[src/rtl/eda_pixel_flag_ram.sv]
// Per-pixel FREE/QUEUED/DONE flag store with a row-parallel raster search for free seeds.
// Optional build macro EDA_FLAG_STRB_OUT_EN adds the one-hot strb_value output.
module eda_pixel_flag_ram #(
    parameter int M          = 8,
    parameter int N          = 8,
    parameter int I_WIDTH    = 3,
    parameter int J_WIDTH    = 3,
    parameter int ADDR_WIDTH = I_WIDTH + J_WIDTH
) (
    input  logic                     clk,
    input  logic                     reset_n,
    input  logic                     clear,
    input  logic                     start,
    input  logic                     mark_valid,
    input  logic [7:0]               mark_mask,
    input  logic [8*ADDR_WIDTH-1:0]  neigh_addr,
    input  logic                     done_valid,
    input  logic [ADDR_WIDTH-1:0]    done_addr,
    output logic                     next_valid,
    input  logic                     next_ready,
    output logic [ADDR_WIDTH-1:0]    next_addr,
    input  logic [ADDR_WIDTH-1:0]    rd_addr,
    output logic [1:0]               rd_flag,
    output logic                     busy,
    output logic                     frame_done,
    output logic [$clog2(M*N+1)-1:0] free_count
`ifdef EDA_FLAG_STRB_OUT_EN
    ,
    output logic [M-1:0][N-1:0]      strb_value
`endif
);
    localparam int CW = $clog2(M*N+1);
    localparam logic [1:0] FREE   = 2'b00;
    localparam logic [1:0] QUEUED = 2'b01;
    localparam logic [1:0] DONE   = 2'b10;

    typedef enum logic [1:0] {S_IDLE, S_SEARCH, S_OFFER, S_FINISH} state_t;

    state_t                   state;
    logic [I_WIDTH-1:0]       row_ptr;
    logic [J_WIDTH-1:0]       col_ptr;
    logic [M-1:0][N-1:0][1:0] flags;
    logic [N-1:0][1:0]        row_flags;
    logic                     hit;
    logic [J_WIDTH-1:0]       hit_col;
    logic [CW-1:0]            free_total;
    logic                     handshake;

    // Seed handshake: next_valid is high for the whole of OFFER and next_addr is frozen
    // until the cycle where next_valid & next_ready are both high; an offer is never withdrawn.
    assign handshake = (state == S_OFFER) && next_ready;

    for (genvar gi = 0; gi < M; gi++) begin : g_row
        for (genvar gj = 0; gj < N; gj++) begin : g_col
            logic [1:0] flag_q;
            logic       mark_hit;
            logic       done_hit;
            logic       claim_hit;

            always_comb begin
                mark_hit = 1'b0;
                for (int k = 0; k < 8; k++) begin
                    if (mark_mask[k] &&
                        neigh_addr[k*ADDR_WIDTH + J_WIDTH +: I_WIDTH] == I_WIDTH'(gi) &&
                        neigh_addr[k*ADDR_WIDTH +: J_WIDTH] == J_WIDTH'(gj))
                        mark_hit = 1'b1;
                end
            end

            assign done_hit  = done_valid &&
                               done_addr[J_WIDTH +: I_WIDTH] == I_WIDTH'(gi) &&
                               done_addr[J_WIDTH-1:0] == J_WIDTH'(gj);
            assign claim_hit = handshake &&
                               next_addr[J_WIDTH +: I_WIDTH] == I_WIDTH'(gi) &&
                               next_addr[J_WIDTH-1:0] == J_WIDTH'(gj);

            // Priority: clear, then done, then claim/mark (both only promote FREE to QUEUED).
            always_ff @(posedge clk or negedge reset_n) begin
                if (!reset_n)
                    flag_q <= FREE;
                else if (clear)
                    flag_q <= FREE;
                else if (done_hit)
                    flag_q <= DONE;
                else if ((claim_hit || (mark_valid && mark_hit)) && flag_q == FREE)
                    flag_q <= QUEUED;
            end

            assign flags[gi][gj] = flag_q;
        end
    end

    always_comb begin
        row_flags = '0;
        for (int i = 0; i < M; i++) begin
            if (row_ptr == I_WIDTH'(i))
                row_flags = flags[i];
        end
        hit     = 1'b0;
        hit_col = '0;
        for (int j = N - 1; j >= 0; j--) begin
            if (row_flags[j] == FREE && J_WIDTH'(j) >= col_ptr) begin
                hit     = 1'b1;
                hit_col = J_WIDTH'(j);
            end
        end
    end

    always_comb begin
        rd_flag = FREE;
        for (int i = 0; i < M; i++) begin
            for (int j = 0; j < N; j++) begin
                if (rd_addr[J_WIDTH +: I_WIDTH] == I_WIDTH'(i) &&
                    rd_addr[J_WIDTH-1:0] == J_WIDTH'(j))
                    rd_flag = flags[i][j];
            end
        end
    end

    always_comb begin
        free_total = '0;
        for (int i = 0; i < M; i++) begin
            for (int j = 0; j < N; j++) begin
                if (flags[i][j] == FREE)
                    free_total = free_total + CW'(1);
            end
        end
    end

    always_ff @(posedge clk or negedge reset_n) begin
        if (!reset_n) begin
            state      <= S_IDLE;
            row_ptr    <= '0;
            col_ptr    <= '0;
            next_valid <= 1'b0;
            next_addr  <= '0;
            busy       <= 1'b0;
            frame_done <= 1'b0;
            free_count <= CW'(M*N);
        end else begin
            free_count <= free_total;
            if (clear) begin
                state      <= S_IDLE;
                row_ptr    <= '0;
                col_ptr    <= '0;
                next_valid <= 1'b0;
                next_addr  <= '0;
                busy       <= 1'b0;
                frame_done <= 1'b0;
            end else begin
                case (state)
                    S_IDLE, S_FINISH: begin
                        if (start) begin
                            state      <= S_SEARCH;
                            row_ptr    <= '0;
                            col_ptr    <= '0;
                            busy       <= 1'b1;
                            frame_done <= 1'b0;
                        end
                    end
                    S_SEARCH: begin
                        if (hit) begin
                            state      <= S_OFFER;
                            next_addr  <= ADDR_WIDTH'({row_ptr, hit_col});
                            next_valid <= 1'b1;
                        end else if (row_ptr == I_WIDTH'(M - 1)) begin
                            state      <= S_FINISH;
                            busy       <= 1'b0;
                            frame_done <= 1'b1;
                        end else begin
                            row_ptr <= row_ptr + 1'b1;
                            col_ptr <= '0;
                        end
                    end
                    S_OFFER: begin
                        if (next_ready) begin
                            next_valid <= 1'b0;
                            if (next_addr[J_WIDTH-1:0] != J_WIDTH'(N - 1)) begin
                                state   <= S_SEARCH;
                                col_ptr <= next_addr[J_WIDTH-1:0] + 1'b1;
                            end else if (row_ptr != I_WIDTH'(M - 1)) begin
                                state   <= S_SEARCH;
                                row_ptr <= row_ptr + 1'b1;
                                col_ptr <= '0;
                            end else begin
                                state      <= S_FINISH;
                                busy       <= 1'b0;
                                frame_done <= 1'b1;
                            end
                        end
                    end
                    default: state <= S_IDLE;
                endcase
            end
        end
    end

`ifdef EDA_FLAG_STRB_OUT_EN
    always_ff @(posedge clk or negedge reset_n) begin
        if (!reset_n) begin
            strb_value <= '0;
        end else if (clear || handshake) begin
            strb_value <= '0;
        end else if (state == S_SEARCH && hit) begin
            for (int i = 0; i < M; i++) begin
                for (int j = 0; j < N; j++)
                    strb_value[i][j] <= (row_ptr == I_WIDTH'(i)) && (hit_col == J_WIDTH'(j));
            end
        end
    end
`endif

endmodule

[config.mk]
export PLATFORM = ihp-sg13g2
export DESIGN_NAME = eda_pixel_flag_ram
export DESIGN_NICKNAME = d
export VERILOG_FILES = /design/src/rtl/eda_pixel_flag_ram.sv
export SDC_FILE = /design/constraint.sdc
export NUM_CORES = 1
export LEC_CHECK = 0
export BUFFER_PORTS_ARGS = -buffer_cell sg13g2_buf_2
export CAP_MARGIN = 20
export CORE_MARGIN = 35
export CORE_UTILIZATION = 37
export CTS_CLUSTER_SIZE = 5
export DETAILED_ROUTE_END_ITERATION = 16
export GPL_TIMING_DRIVEN = 0
export PLACE_DENSITY = 0.56
export SLEW_MARGIN = 20
export SYNTH_ARGS = -nofsm -noshare
export SYNTH_HDL_FRONTEND = slang
export SYNTH_SLANG_ARGS = --single-unit
[constraint.sdc]
create_clock -name clk -period 6.65 [get_ports clk]
set_clock_uncertainty 0.1 [all_clocks]
set_input_delay 0.665 -clock clk [delete_from_list [all_inputs] [get_ports clk]]
set_output_delay 0.665 -clock clk [all_outputs]
set_load 0.05 [all_outputs]
======== Word level (Yosys, flattened, before mapping) ========
Index checks and enable logic that the tools add are counted.
storage, ports and cells
  flip-flop bits (word level) ............. 152
  word-level logic and storage cells ...... 2377
cells by class
  add/sub/neg operators ................... 65
  magnitude comparators ................... 7
  eq/ne operators ......................... 177
  muxes and demuxes ....................... 902
  reductions and logical operators ........ 1154
operator list
  kind                   count
  $logic_and A1 B1 Y1    920
  $mux W1                538
  $mux W2                263
  $add A7 B1 Y7 const B  63
  $mux W7                63
  $eq A3 B3 Y1 const B   92
  $reduce_bool A3 Y1     65
  $logic_not A2 Y1       73
  $eq A3 B2 Y1 const B   46
  $mux W16               8
  $eq A3 B1 Y1 const B   23
  $logic_not A3 Y1       23
  $logic_or A1 B1 Y1     64
  $mux W3                21
  $ne A3 B3 Y1 const B   10
  $mux W6                3
  $pmux W3 S3            2
  $reduce_and A6 Y1      2
  $ge A3 B3 Y1 const A   3
  $add A3 B1 Y3 const B  2
  $ge A1 B3 Y1 const A   2
  $ge A2 B3 Y1 const A   2
  $pmux W1 S3            2
  $pmux W2 S3            1
  other kinds (11)       14

======== Depth between registers and ports, before layout ========
Gate-level depths: netlist (run 1).
  depth after elaboration ................. 128
  gate-level depth with buffers ........... 39
  depth with buffers taken out ............ 26

======== Worst setup path after synthesis (run 1) ========
Ideal clock, no wire load.
  path type ............................... reg2reg
  start point ............................. reg g_row[0].g_col[4].flag_q[1]
  end point ............................... reg free_count[5]
  arrival time ............................ 4.990 ns
  required time ........................... 6.428 ns
  slack ................................... 1.438 ns
  stages on the path, launching flop included .. 37
  path buffers ............................ 10
  clock period less this slack ............ 5.212 ns
  cells stage by stage .................... dfrbpq_1 > buf_8 > nor2_2 > buf_8 > xnor2_1 > xnor2_1 > buf_8 > xnor2_1 > xnor2_1 > buf_8 > xnor2_1 > o21ai_1 > buf_4 > xor2_1 > xnor2_1 > xor2_1 > buf_8 > xnor2_1 > buf_8 > mux2_2 > xnor2_1 > xnor2_1 > xnor2_1 > xor2_1 > xnor2_1 > buf_8 > xnor2_1 > buf_8 > xor2_1 > xnor2_1 > buf_8 > a221oi_1 > xor2_1 > o21ai_1 > a21o_1 > a22oi_1 > mux2_1
between the ends
  word-level cells in the longest chain between the ends .. 120
ends and longest elaborated chain
  item                    RTL line  source
  start, declared         55        logic [1:0] flag_q;
  start signal, assigned  80        flag_q <= FREE;
  start signal, assigned  82        flag_q <= FREE;
  start signal, assigned  84        flag_q <= DONE;
  $logic_not A2 Y1 *      124       if (flags[i][j] == FREE)
  $mux W7 *               124
  $add A7 B1 Y7           125       free_total = free_total + CW'(1);
  $mux W7 *               124
  $add A7 B1 Y7           125
  $mux W7 *               124
  $add A7 B1 Y7           125
  $mux W7 *               124
  [105 not listed]        --
  $mux W7 *               124
  $add A7 B1 Y7           125
  $mux W7 *               124
  $add A7 B1 Y7           125
  $mux W7 *               124
  $add A7 B1 Y7           125
  $mux W7 *               124
  net free_total[5]       46        logic [CW-1:0] free_total;
  end signal, assigned    139       free_count <= CW'(M*N);
  end signal, assigned    141       free_count <= free_total;
  end, declared           26        output logic [$clog2(M*N+1)-1:0] free_count
The timed path passes the listed nets; every way through them passes the cells marked *.
A chain may end at the register's enable or synchronous reset.

======== Worst setup path in the final report (run 1) ========
  start point ............................. reg g_row[1].g_col[1].flag_q[1]
  end point ............................... reg free_count[5]
between the ends
  word-level cells in the longest chain between the ends .. 110
ends and longest elaborated chain
  item                    RTL line
  start, declared         55
  start signal, assigned  80
  start signal, assigned  82
  start signal, assigned  84
  $logic_not A2 Y1 *      124
  $mux W7 *               124
  $add A7 B1 Y7           125
  $mux W7 *               124
  $add A7 B1 Y7           125
  $mux W7 *               124
  $add A7 B1 Y7           125
  $mux W7 *               124
  [95 not listed]         --
  $mux W7 *               124
  $add A7 B1 Y7           125
  $mux W7 *               124
  $add A7 B1 Y7           125
  $mux W7 *               124
  $add A7 B1 Y7           125
  $mux W7 *               124
  net free_total[5]       46
Marks and branches as above.

==> reports/results.txt, run 1 <==
For the worst setup path, the data arrival time is 6.27 ns. After detailed routing, the wire length on Metal2 is 57400 um. Vias per cell: 7.65.

For the number of antenna violations at the first check in global routing, the log shows 0. In this run, the number of DRC markers left after iteration 0 of detailed routing was 2637. For the effective utilization at floorplan, the log shows 37.5%. The worst setup path is launched from a flip-flop. Buffers inserted during clock tree synthesis total 49. For the well-tap cell count, the log shows 0. The worst hold path belongs to the class reg2reg.

In the post-synthesis netlist, the biggest area contributors are dfrbpq_1, a22oi_1, buf_1. The routed layout has 25925 vias. In this run the most critical hold path is launched from frame_done.

The number of global-route vias before repair was 23967; the final net count was 3457. The largest single stage delay on the critical path is 0.23 ns. Counting every instance in the synthesized netlist gives 3121.

Total of buffers placed on input and output ports: 42. Clock latency on the worst-skew pair, taken at its later pin, is 0.30 ns. The final layout contains routed wiring with a total length of 131000 um. The most used flip-flop cell after synthesis is dfrbpq_1. The maximum clock frequency was 0.161 GHz.

The number of placed instances, taps included, is 3293. The count of synthesis-stage warnings from yosys was 1. Detailed placement ended at an HPWL of 108000 um. The total of hold buffers inserted after clock tree synthesis is 0, and the share of final-layout standard cells stronger than drive strength 1 is 6.49%. At the pin with the least slew margin, the transition time is 0.597 ns. The run gives 1 as the max-fanout violation count.

In this run the biggest area consumer among cell types represents 20.5% of the synthesized area. The capture endpoint of the worst hold path is frame_done. Along the worst path, the maximum fanout reaches 8. Dividing the detail-routed wire length by the instance count gives 38.6 um. Global route total overflow: 0. 0 antenna diodes ended up in the layout. The mean area per synthesized cell works out to 11.7 um^2. For this run, the detailed router's first-pass iteration total came to 6. The routed length on Metal3 is 52500 um, and the total non-filler cell area in the finished layout is 0.0404 mm^2. By count the netlist is led by buf_1, a22oi_1, nor2_1. In this design, the critical path's most frequently occurring cell is buf_2. The worst register-to-register path begins at g_row[1].g_col[1].flag_q[1]. Data on the critical path is required at its endpoint by 6.73 ns. Area growth from synthesis to layout: 10.9%. Among all stages on the critical path, the largest delay is contributed by a221oi_1. For this design the top-level I/O count stands at 93.

The sequential cell area fraction in the yosys report came out at 20.5%. Summed over all instances, the cell type with the most area after synthesis is dfrbpq_1. The clock passes through at most 3 buffers. The endpoint of the worst register-to-register path is free_count[5]. The tree built by TritonCTS fans out to 152 sinks. For the headroom to the max-slew limit, the log shows 76.2%. The Metal4 wire length is 19700 um, and the die span in y is 384 um.

The die covers 0.147 mm^2. The checks that failed: fanout limit. Post-synthesis sequential element count: 152.

The run gives 0 as the final number of hold-violating endpoints. The H-tree generated during clock tree synthesis spans 5 levels. The global-route usage over all layers came out at 11.0%. Synthesis instantiated 36 different standard cells from the library. Setup slack on the worst reg-to-reg path comes out at 0.46 ns. The run finished, with violations left.

Setup violations remaining at the end of the flow were counted as 0. The number of slew-limit violations in the final report was 0; the number of cells in the finished layout apart from fillers was 3388. The number of cells on the worst reg-to-reg path is 46. The run gives 3196 as the post-synth net total. The cell chosen for the clock root is buf_16. TritonCTS built the clock tree. The worst setup timing slack at the placement stage came out at -0.470 ns. Setup slack closes at 0.458 ns. After detailed routing, no signal wire sits above Metal5. The tools report the remaining design rule violation count as 0. The width of the chip was 384 um; the minimum clock period was 6.19 ns. The post-route clock period utilization works out to 93.1%. The most repeated cell in the gate-level netlist after synthesis was buf_1. For the number of core rows, the log shows 82. The category of the worst setup path capture point is a flip-flop. Entering global routing, the biggest net connects 17 pins. The tool flagged a number of max-cap violations equal to 0. The congestion estimate from routability-driven global placement came to 0.593. Along the worst hold path, the cell count comes to 2.

The cell area reported after detailed placement was 0.0377 mm^2. The first global-routing pass estimated 187000 um of wire. The post-synthesis instance area came out at 0.0364 mm^2.

The clock-pin slew on the worst setup and hold paths is 0.02 ns, and the placeable core region is 0.0972 mm^2. For the number of routed nets with antenna violations, the log shows 0. The worst setup path is of the reg2reg kind.
==> cell type report <==
cell class,count,area (um^2)
inverter,111,604
clock buffer,49,2220
fill,6297,56800
sequential,152,7450
timing repair buffer,210,1640
clock inverter,8,43.5
multi-input combinational,2337,24100
buffer,521,4290
==> what timing repair did <==
action,4_1_cts,5_1_grt
pin swaps,8,26
gates cloned,0,0
endpoints found under the setup margin,3,5
gates resized for setup,3,24
setup buffers,10,28
==> critical path: cells and delay by family, from the launching register on <==
family          cells  cell delay [ns]
xor+xnor           12             1.65
compound gates      7             1.05
mux                 2             0.31
buf+inv            21             2.39
flops               1             0.16
simple gates        4             0.40
==> through the flow <==
step                TNS [ns]  util (%)  hold slack [ns]
finish                     0      41.5            0.189
global route         -0.0131      41.5            0.205
CTS                        0      41.2            0.192
detailed placement    -0.921      38.8            0.185
global placement           0      37.9            0.177
floorplan                  0         -            0.178
==> cells in the final DEF (no fill, tap or decap), types with 30 or more instances in the layout <==
master,Yosys,layout
buf_16,0,49
or2_1,132,132
o21ai_1,123,123
nand2_1,169,168
a221oi_1,107,107
inv_1,111,119
nor4_1,48,47
nor3_1,97,97
nand4_1,122,122
dfrbpq_1,152,152
xnor2_1,155,155
nor2_1,331,328
buf_1,440,586
nand2b_1,67,67
a21o_1,30,30
mux2_1,54,54
a22oi_1,395,395
nand3_1,87,87
and2_1,74,74
buf_2,41,103
nor2b_1,49,49
a21oi_1,176,174
==> worst max path at each step <==
stage / start / to / slack (ns) / cells past startpoint
floorplan: g_row[0].g_col[4].flag_q[1] / free_count[5] / 1.44 / 36
global placement: g_row[0].g_col[4].flag_q[1] / free_count[5] / 0.66 / 36
detailed placement: g_row[0].g_col[2].flag_q[1] / free_count[5] / -0.47 / 42
CTS: g_row[0].g_col[0].flag_q[1] / free_count[5] / 0.05 / 45
global route: g_row[1].g_col[1].flag_q[1] / free_count[5] / -0.01 / 45
finish: g_row[1].g_col[1].flag_q[1] / free_count[5] / 0.46 / 46
==> state kept, by name, summed over array words and instances (netlist names) <==
| name | flops |
|---|---|
| g_row.g_col.flag_q | 128 |
| row_ptr | 3 |
| next_addr | 6 |
| state | 2 |
| col_ptr | 3 |
| frame_done | 1 |
| free_count | 7 |
| busy | 1 |
| next_valid | 1 |
==> routing by layer <==
| metal | vias to the layer above | global-route usage (%) |
|---|---|---|
| Metal1 | 11632 | - |
| Metal2 | 12128 | 26.6 |
| Metal3 | 2037 | 16.0 |
| Metal4 | 128 | 2.56 |
| Metal5 | - | 0.149 |
==> logic make-up (layout without fill, tap and decap cells) <==
family	after synthesis	count (layout)	synth area share (%)
flops	152	152	20.5
simple gates	1256	1256	30.6
buf+inv	632	899	13.4
mux	62	62	3.48
xor+xnor	184	184	7.34
compound gates	835	835	24.7
Power of run 1 is left out: the tool's default activity adds up to more than one toggle a clock period on the data nets, which glitch-free logic cannot reach.
==> inputs of run 2 (changes only) <==
--- a/config.mk
+++ b/config.mk
@@ -5,6 +5,7 @@
 export SDC_FILE = /design/constraint.sdc
 export NUM_CORES = 1
 export LEC_CHECK = 0
+export ABC_AREA = 1
 export BUFFER_PORTS_ARGS = -buffer_cell sg13g2_buf_2
 export CAP_MARGIN = 20
 export CORE_MARGIN = 35
==> reports/results.txt, run 2 <==
The post-synth net total is 2980 (-6.8%), and the peak fanout along the critical path is 6 (-2). The mean area per synthesized cell works out to 10.8 um^2 (-7.4%). The final reports fail on fanout limit, setup timing. The sequential cell area was 0.00745 mm^2 (about the same). Type of the tightest min-delay check: reg2reg. The maximum level of the CTS H-tree came out at 5 (unchanged). The logs give 0.108 GHz (-33%) for the maximum clock frequency and 5 (-1) for the number of iterations in the first detailed-routing pass. Global-route usage over all layers: 10.8% (-0.20 points). The number of flip-flops under the largest register name works out to 128 (unchanged).

Number of DRC violations after detailed-routing iteration 0: 2598 (-1.5%). Global routing usage on Metal4: 1.67% (-0.89 points). The buffers plus inverters on the worst setup path was 18 (-14%). The number of core rows came out at 76 (-7.3%). The post-route clock period utilization is 140% (+46 points). Among all flip-flop cells after synthesis, the most frequent one is dfrbpq_1. The total of buffers placed on input and output ports is 39 (-7.1%). The longest individual stage delay on the worst path works out to 0.19 ns (-0.04 ns).

In this run the most used layer during global routing was Metal2. Cell area reported after detailed placement: 0.0323 mm^2 (-14%). TritonCTS built the clock tree. The final net count is 3456 (-0.029%). The area share of the leading cell type in the synthesized netlist came out at 23.7% (+3.3 points).

The effective utilization at floorplan is 37.5% (+0.076 points). The tools report the total non-filler cell area in the finished layout as 0.0372 mm^2 (-7.8%). For the headroom to the max-slew limit, the log shows 81.8% (+5.6 points). On the critical path, the stage with the largest delay is an instance of dfrbpq_2.

The run gives 17.4% (+1.5 points) as the Metal3 usage in global routing. The most common cell after layout, fill and taps aside was buf_1. The register ranked first by flip-flop count was g_row.g_col.flag_q. The actual transition at the worst max-transition pin is 0.456 ns (-0.141 ns), and the number of global-route vias before repair is 21551 (-10%). The logs give 3 (unchanged) for the worst-case clock buffer depth and 0.130 mm^2 (-11%) for the die outline area. The number of slew-limit violations in the final report was 0 (unchanged). The area growth from synthesis to layout works out to 18.6%. The global-route track usage on Metal2 is 24.7% (-2.0 points). The average wire length per cell after detail routing is 33.9 um (-12%), and the max-fanout violation count is 1 (unchanged).

The logs give 1 (unchanged) for the count of synthesis-stage warnings from yosys and 0 (unchanged) for the number of antenna violations at the first check in global routing. The run gives -2.66 ns (-2.19 ns) as the worst setup timing slack at the placement stage. For the number of buffers created by CTS, the log shows 49 (unchanged). The tools report the cell chosen for the clock root as buf_16. In the final layout, the registers with the most flip-flops are g_row.g_col.flag_q (128), free_count (7), next_addr (6).

The total number of vias was 23523 (-9.3%). Clock-pin slew on the worst setup and hold paths: 0.02 ns (about the same). The synthesized design spends more area on one cell type than any other, namely dfrbpq_1. Remaining design rule violation count: 0 (unchanged). Global route total overflow: 0 (unchanged).

Number of filler instances in the final layout: 5443 (-14%). The category of the most critical setup path is reg2reg. The tools report the antenna diode count as 0 (unchanged).

The cell type with the highest occurrence count on the critical path was nand3_1. The run gives 0.30 ns (about the same) as the clock latency reported for the late side of the worst-skew pair. The critical path arrival is 9.36 ns (+3.09 ns), and the data required time of the worst path is 6.72 ns (about the same). The logs give 0.0314 mm^2 (-14%) for the post-synthesis instance area and 0 (unchanged) for the number of violations of the max-capacitance limit.

In the post-synthesis netlist, the biggest area contributors are dfrbpq_1, nand2_1, a22oi_1. The run gives 93 (unchanged) as the I/O pin count. For the weighted congestion reported at the end of routability-driven placement, the log shows 0.604 (+2.0%). The run gives 3013 (-8.5%) as the total instance count after detailed placement.

Multi-input combinational cell area: 0.0201 mm^2 (-17%). STA classifies the critical path startpoint as a flip-flop. The final HPWL from detailed placement came out at 92200 um (-15%). For the largest net degree at the start of global routing, the log shows 17 (unchanged). In this design, the largest share of critical-path delay is due to simple AND/OR/NAND/NOR gates. For the sequential cell area fraction in the yosys report, the log shows 23.7% (+3.3 points). After synthesis, the most frequently instantiated cells are nand2_1, inv_1, a22oi_1. The tools report the setup violation total in the final timing report as 7 (+7). The tools report the number of unique standard cell types used by synthesis as 35 (-2.8%).

Number of routed nets with antenna violations: 0 (unchanged). The run gives 2905 (-6.9%) as the count of mapped cells out of synthesis. The tools report the well-tap cell count as 0 (unchanged). The post-synthesis sequential element count was 152 (unchanged). Setup repair after global routing could not meet its margin everywhere.

The worst setup path is captured at a flip-flop. The run gives 0 (unchanged) as the final number of hold-violating endpoints. For the placeable core region, the log shows 0.0836 mm^2 (-14%). The vias per cell was 6.95 (-9.2%); the minimum clock period was 9.28 ns (+3.09 ns). The tools report the slack of the critical path as -2.63 ns (-3.09 ns).

nand2_1 is the most common cell in the netlist. The run gives 0 (unchanged) as the total of hold buffers inserted after clock tree synthesis. The number of sinks handled by clock tree synthesis is 152 (unchanged), and the number of cells in the finished layout apart from fillers is 3387 (-0.030%).

The share of final-layout standard cells stronger than drive strength 1 is 11.0% (+4.5 points). In the layout the commonest cells are buf_1, nand2_1, inv_1, a22oi_1, nand3_1. The first-pass GRT wire length was 162000 um (-13%); the total wirelength of the detailed-routed design was 115000 um (-12%). The width of the chip came out at 361 um (-5.9%).

The die span in y came out at 361 um (-5.9%). The run finished, with violations left.
run 2: cells by family after synthesis:
group	share of synthesized area [%]
AO/OA/AOI/OAI	18.1
XOR/XNOR	4.35
buffers and inverters	13.4
flip-flops	23.7
AND/OR/NAND/NOR	40.4
run 2: cell type report:
class,count,area share (%)
Clock buffer,49,5.98
Inverter,355,5.32
Buffer,279,5.61
Sequential cell,152,20.0
Multi-Input combinational cell,2108,54.1
Timing Repair Buffer,436,8.88
Clock inverter,8,0.117
run 2: what timing repair did:
| action | CTS | global route |
|---|---|---|
| pin swaps | 139 | 178 |
| gates resized for setup | 40 | 62 |
| endpoints found under the setup margin | 7 | 7 |
| cloned | 0 | 0 |
| setup buffers | 225 | 119 |
| hold endpoints to repair | 0 | 0 |
run 2: path summary, 6_finish.rpt:
check,cells after the start,startpoint,slack [ns],endpoint
setup / recovery,104,g_row[0].g_col[0].flag_q[1],-2.63,free_count[4]
hold / removal,2,frame_done,0.19,frame_done
setup reg to reg,104,g_row[0].g_col[0].flag_q[1],-2.63,free_count[4]
hold reg to reg,2,frame_done,0.19,frame_done
max in group asynchronous,5,reset_n,4.87,g_row[7].g_col[4].flag_q[1]
min in group asynchronous,2,reset_n,0.70,g_row[4].g_col[0].flag_q[0]
run 2: metrics by stage:
stage,util [%],setup TNS [ns],hold slack (ns)
floorplan,-,-8.30,0.174
detailed placement,38.7,-17.52,0.190
finish,44.5,-17.30,0.193
global placement,38.1,-15.52,0.190
CTS,43.4,-13.94,0.198
global route,44.5,-23.02,0.212
run 2: tightest hold or removal path, cell delays in order, from the launching register on:
cell,delay (ns)
dfrbpq_1,0.18
a21oi_1,0.05
a21oi_1,0.03
run 2: per-layer routing:
layer	wire, um	part of all wire (%)	vias up
Metal1	-	-	10904
Metal2	49400	43	10766
Metal3	50300	44	1728
Metal4	13800	12	125
Metal5	1290	1.1	-
Power of run 2 is left out for the same reason.
==> inputs of run 3 (changes only) <==
--- a/config.mk
+++ b/config.mk
@@ -14,6 +14,7 @@
 export DETAILED_ROUTE_END_ITERATION = 16
 export GPL_TIMING_DRIVEN = 0
 export PLACE_DENSITY = 0.56
+export SETUP_SLACK_MARGIN = 0.3
 export SLEW_MARGIN = 20
 export SYNTH_ARGS = -nofsm -noshare
 export SYNTH_HDL_FRONTEND = slang
==> reports/results.txt, run 3 (synthesis results as in run 2) <==
The run finished, with violations left. The final reports fail on fanout limit, setup timing. The number of antenna violations at the first check in global routing is 0 (unchanged), and the buffers plus inverters on the worst setup path is 19 (+1). The maximum clock frequency is 0.108 GHz (about the same). The global route total overflow is 0 (unchanged), and the well-tap cell count is 0 (unchanged). The tree is rooted in a buf_16.

The longest individual stage delay on the worst path works out to 0.19 ns (about the same). The library cell used most frequently in the layout, excluding fill and tap cells, is buf_1. The tools report the number of core rows as 76 (unchanged). The final HPWL from detailed placement is 92200 um (unchanged).

The cell at the slowest stage of the critical path was dfrbpq_2. The area growth from synthesis to layout was 15.7%. The register ranked first by flip-flop count was g_row.g_col.flag_q.

In the layout the commonest cells are buf_1, nand2_1, inv_1, a22oi_1, nand3_1. The maximum level of the CTS H-tree came out at 5 (unchanged). For the data required time of the worst path, the log shows 6.72 ns (about the same). The run gives 3 (unchanged) as the worst-case clock buffer depth. The number of flip-flops under the largest register name was 128 (unchanged). The total of buffers placed on input and output ports is 39 (unchanged), and the die span in y is 361 um (unchanged). The max-fanout violation count is 1 (unchanged), and the number of routed nets with antenna violations is 0 (unchanged). The final net count was 3335 (-3.5%); the number of filler instances in the final layout was 5473 (+0.55%). TritonCTS built the clock tree. The total number of vias came out at 22895 (-2.7%). The min-delay analysis places its worst path in the category reg2reg. The average wire length per cell after detail routing works out to 34.6 um (+2.0%). Among the stages of the critical path, the cell type that occurs most often is nand2_2.

The number of buffers created by CTS was 49 (unchanged); the die outline area was 0.130 mm^2 (unchanged). The number of sinks handled by clock tree synthesis is 152 (unchanged), and the clock latency reported for the late side of the worst-skew pair is 0.30 ns (about the same). Effective utilization at floorplan: 37.5% (unchanged). The global-route usage over all layers is 10.7% (-0.089 points), and the minimum clock period is 9.28 ns (+0.000690 ns).

The kind of cell with the highest combined delay along the critical path is simple AND/OR/NAND/NOR gates. The number of iterations in the first detailed-routing pass was 6 (+1). The weighted congestion reported at the end of routability-driven placement was 0.604 (unchanged). The setup violation total in the final timing report is 7 (unchanged). The worst setup path is of the reg2reg kind. The peak fanout along the critical path came out at 6 (unchanged). The clock-pin slew on the worst setup and hold paths was 0.02 ns (about the same). The antenna diode count is 0 (unchanged), and the vias per cell is 7.01 (+0.94%).

For the largest net degree at the start of global routing, the log shows 17 (unchanged). The number of DRC violations after detailed-routing iteration 0 was 2655 (+2.2%); the post-route clock period utilization was 140% (about the same). Share of final-layout standard cells stronger than drive strength 1: 10.7% (-0.27 points). The critical path arrival was 9.35 ns (about the same); the I/O pin count was 93 (unchanged). Aggregate negative setup slack: -17.62 ns (-0.316 ns). The run gives 161000 um (-0.97%) as the first-pass GRT wire length.

The placeable core region is 0.0836 mm^2 (unchanged), and the width of the chip is 361 um (unchanged). The slack of the critical path was -2.63 ns (-0.000690 ns). The number of slew-limit violations in the final report was 0 (unchanged). Remaining design rule violation count: 0 (unchanged).

The actual transition at the worst max-transition pin works out to 0.437 ns (-0.0186 ns). In the final layout, the registers with the most flip-flops are g_row.g_col.flag_q (128), free_count (7), next_addr (6). The final number of hold-violating endpoints is 0 (unchanged), and the total non-filler cell area in the finished layout is 0.0363 mm^2 (-2.4%). Number of violations of the max-capacitance limit: 0 (unchanged).

Critical path startpoint category: a flip-flop. The run gives 82.6% (+0.74 points) as the headroom to the max-slew limit. STA classifies the critical path endpoint as a flip-flop. The final worst hold slack is 0.193 ns (+0.000613 ns). The cell area reported after detailed placement is 0.0323 mm^2 (unchanged). The logs give 113000 um (-1.6%) for the total wirelength of the detailed-routed design and 21278 (-1.3%) for the number of global-route vias before repair. Setup repair after global routing could not meet its margin everywhere.
run 3: cell count changes in the layout (fill, tap and decap cells not counted), moves of 3 or more:
cell / change
nand2_2: -8
inv_1: +3
buf_1: -119
inv_2: -3
nor2_1: +3
buf_2: -9
buf_4: +5
nor2_2: -3
nand2_1: +8
run 3: what timing repair did:
item	in CTS	in global routing
setup buffers	129	67
pin swaps	89	114
setup endpoints to repair	7	7
hold buffers	0	0
gates resized for setup	20	53
run 3: area by class of cell:
cell class / count / area [um^2] / area share, %
Multi-Input combinational cell: 2108 / 20000 / 55.2
Sequential cell: 152 / 7450 / 20.5
Timing Repair Buffer: 304 / 2300 / 6.35
Buffer: 290 / 2260 / 6.22
Clock buffer: 49 / 2220 / 6.13
Inverter: 355 / 1970 / 5.44
Clock inverter: 8 / 43.5 / 0.120
run 3: through the flow:
stage | setup slack, ns | utilization (%) | std cells
2_1_floorplan | -1.34 | - | 2905
3_3_place_gp | -2.36 | 38.1 | 2944
3_5_place_dp | -2.66 | 38.7 | 3013
4_1_cts | -2.17 | 42.6 | 3199
5_1_grt | -3.50 | 43.4 | 3266
6_report | -2.63 | 43.4 | 3266
run 3: final timing paths:
path / cells after the start / to / from / slack (ns)
worst min register to register: 2 / frame_done / frame_done / 0.19
worst max-delay path: 100 / free_count[4] / g_row[0].g_col[0].flag_q[1] / -2.63
min in group asynchronous: 2 / g_row[4].g_col[0].flag_q[0] / reset_n / 0.69
worst max register to register: 100 / free_count[4] / g_row[0].g_col[0].flag_q[1] / -2.63
max in group asynchronous: 5 / g_row[7].g_col[4].flag_q[1] / reset_n / 4.87
worst min-delay path: 2 / frame_done / frame_done / 0.19
run 3: metal layers:
| layer | wire, um | vias up | part of all wire (%) | track usage (%) |
|---|---|---|---|---|
| Metal4 | 13600 | 147 | 12 | 1.62 |
| Metal1 | - | 10668 | - | - |
| Metal5 | 1380 | - | 1.2 | 0.279 |
| Metal3 | 49900 | 1711 | 44 | 17.4 |
| Metal2 | 48200 | 10369 | 43 | 24.4 |
run 3: tightest hold or removal path: stages, from the launching register on:
cell	delay, ns
dfrbpq_1	0.18
a21oi_1	0.05
a21oi_1	0.03
Power of run 3 is left out for the same reason.
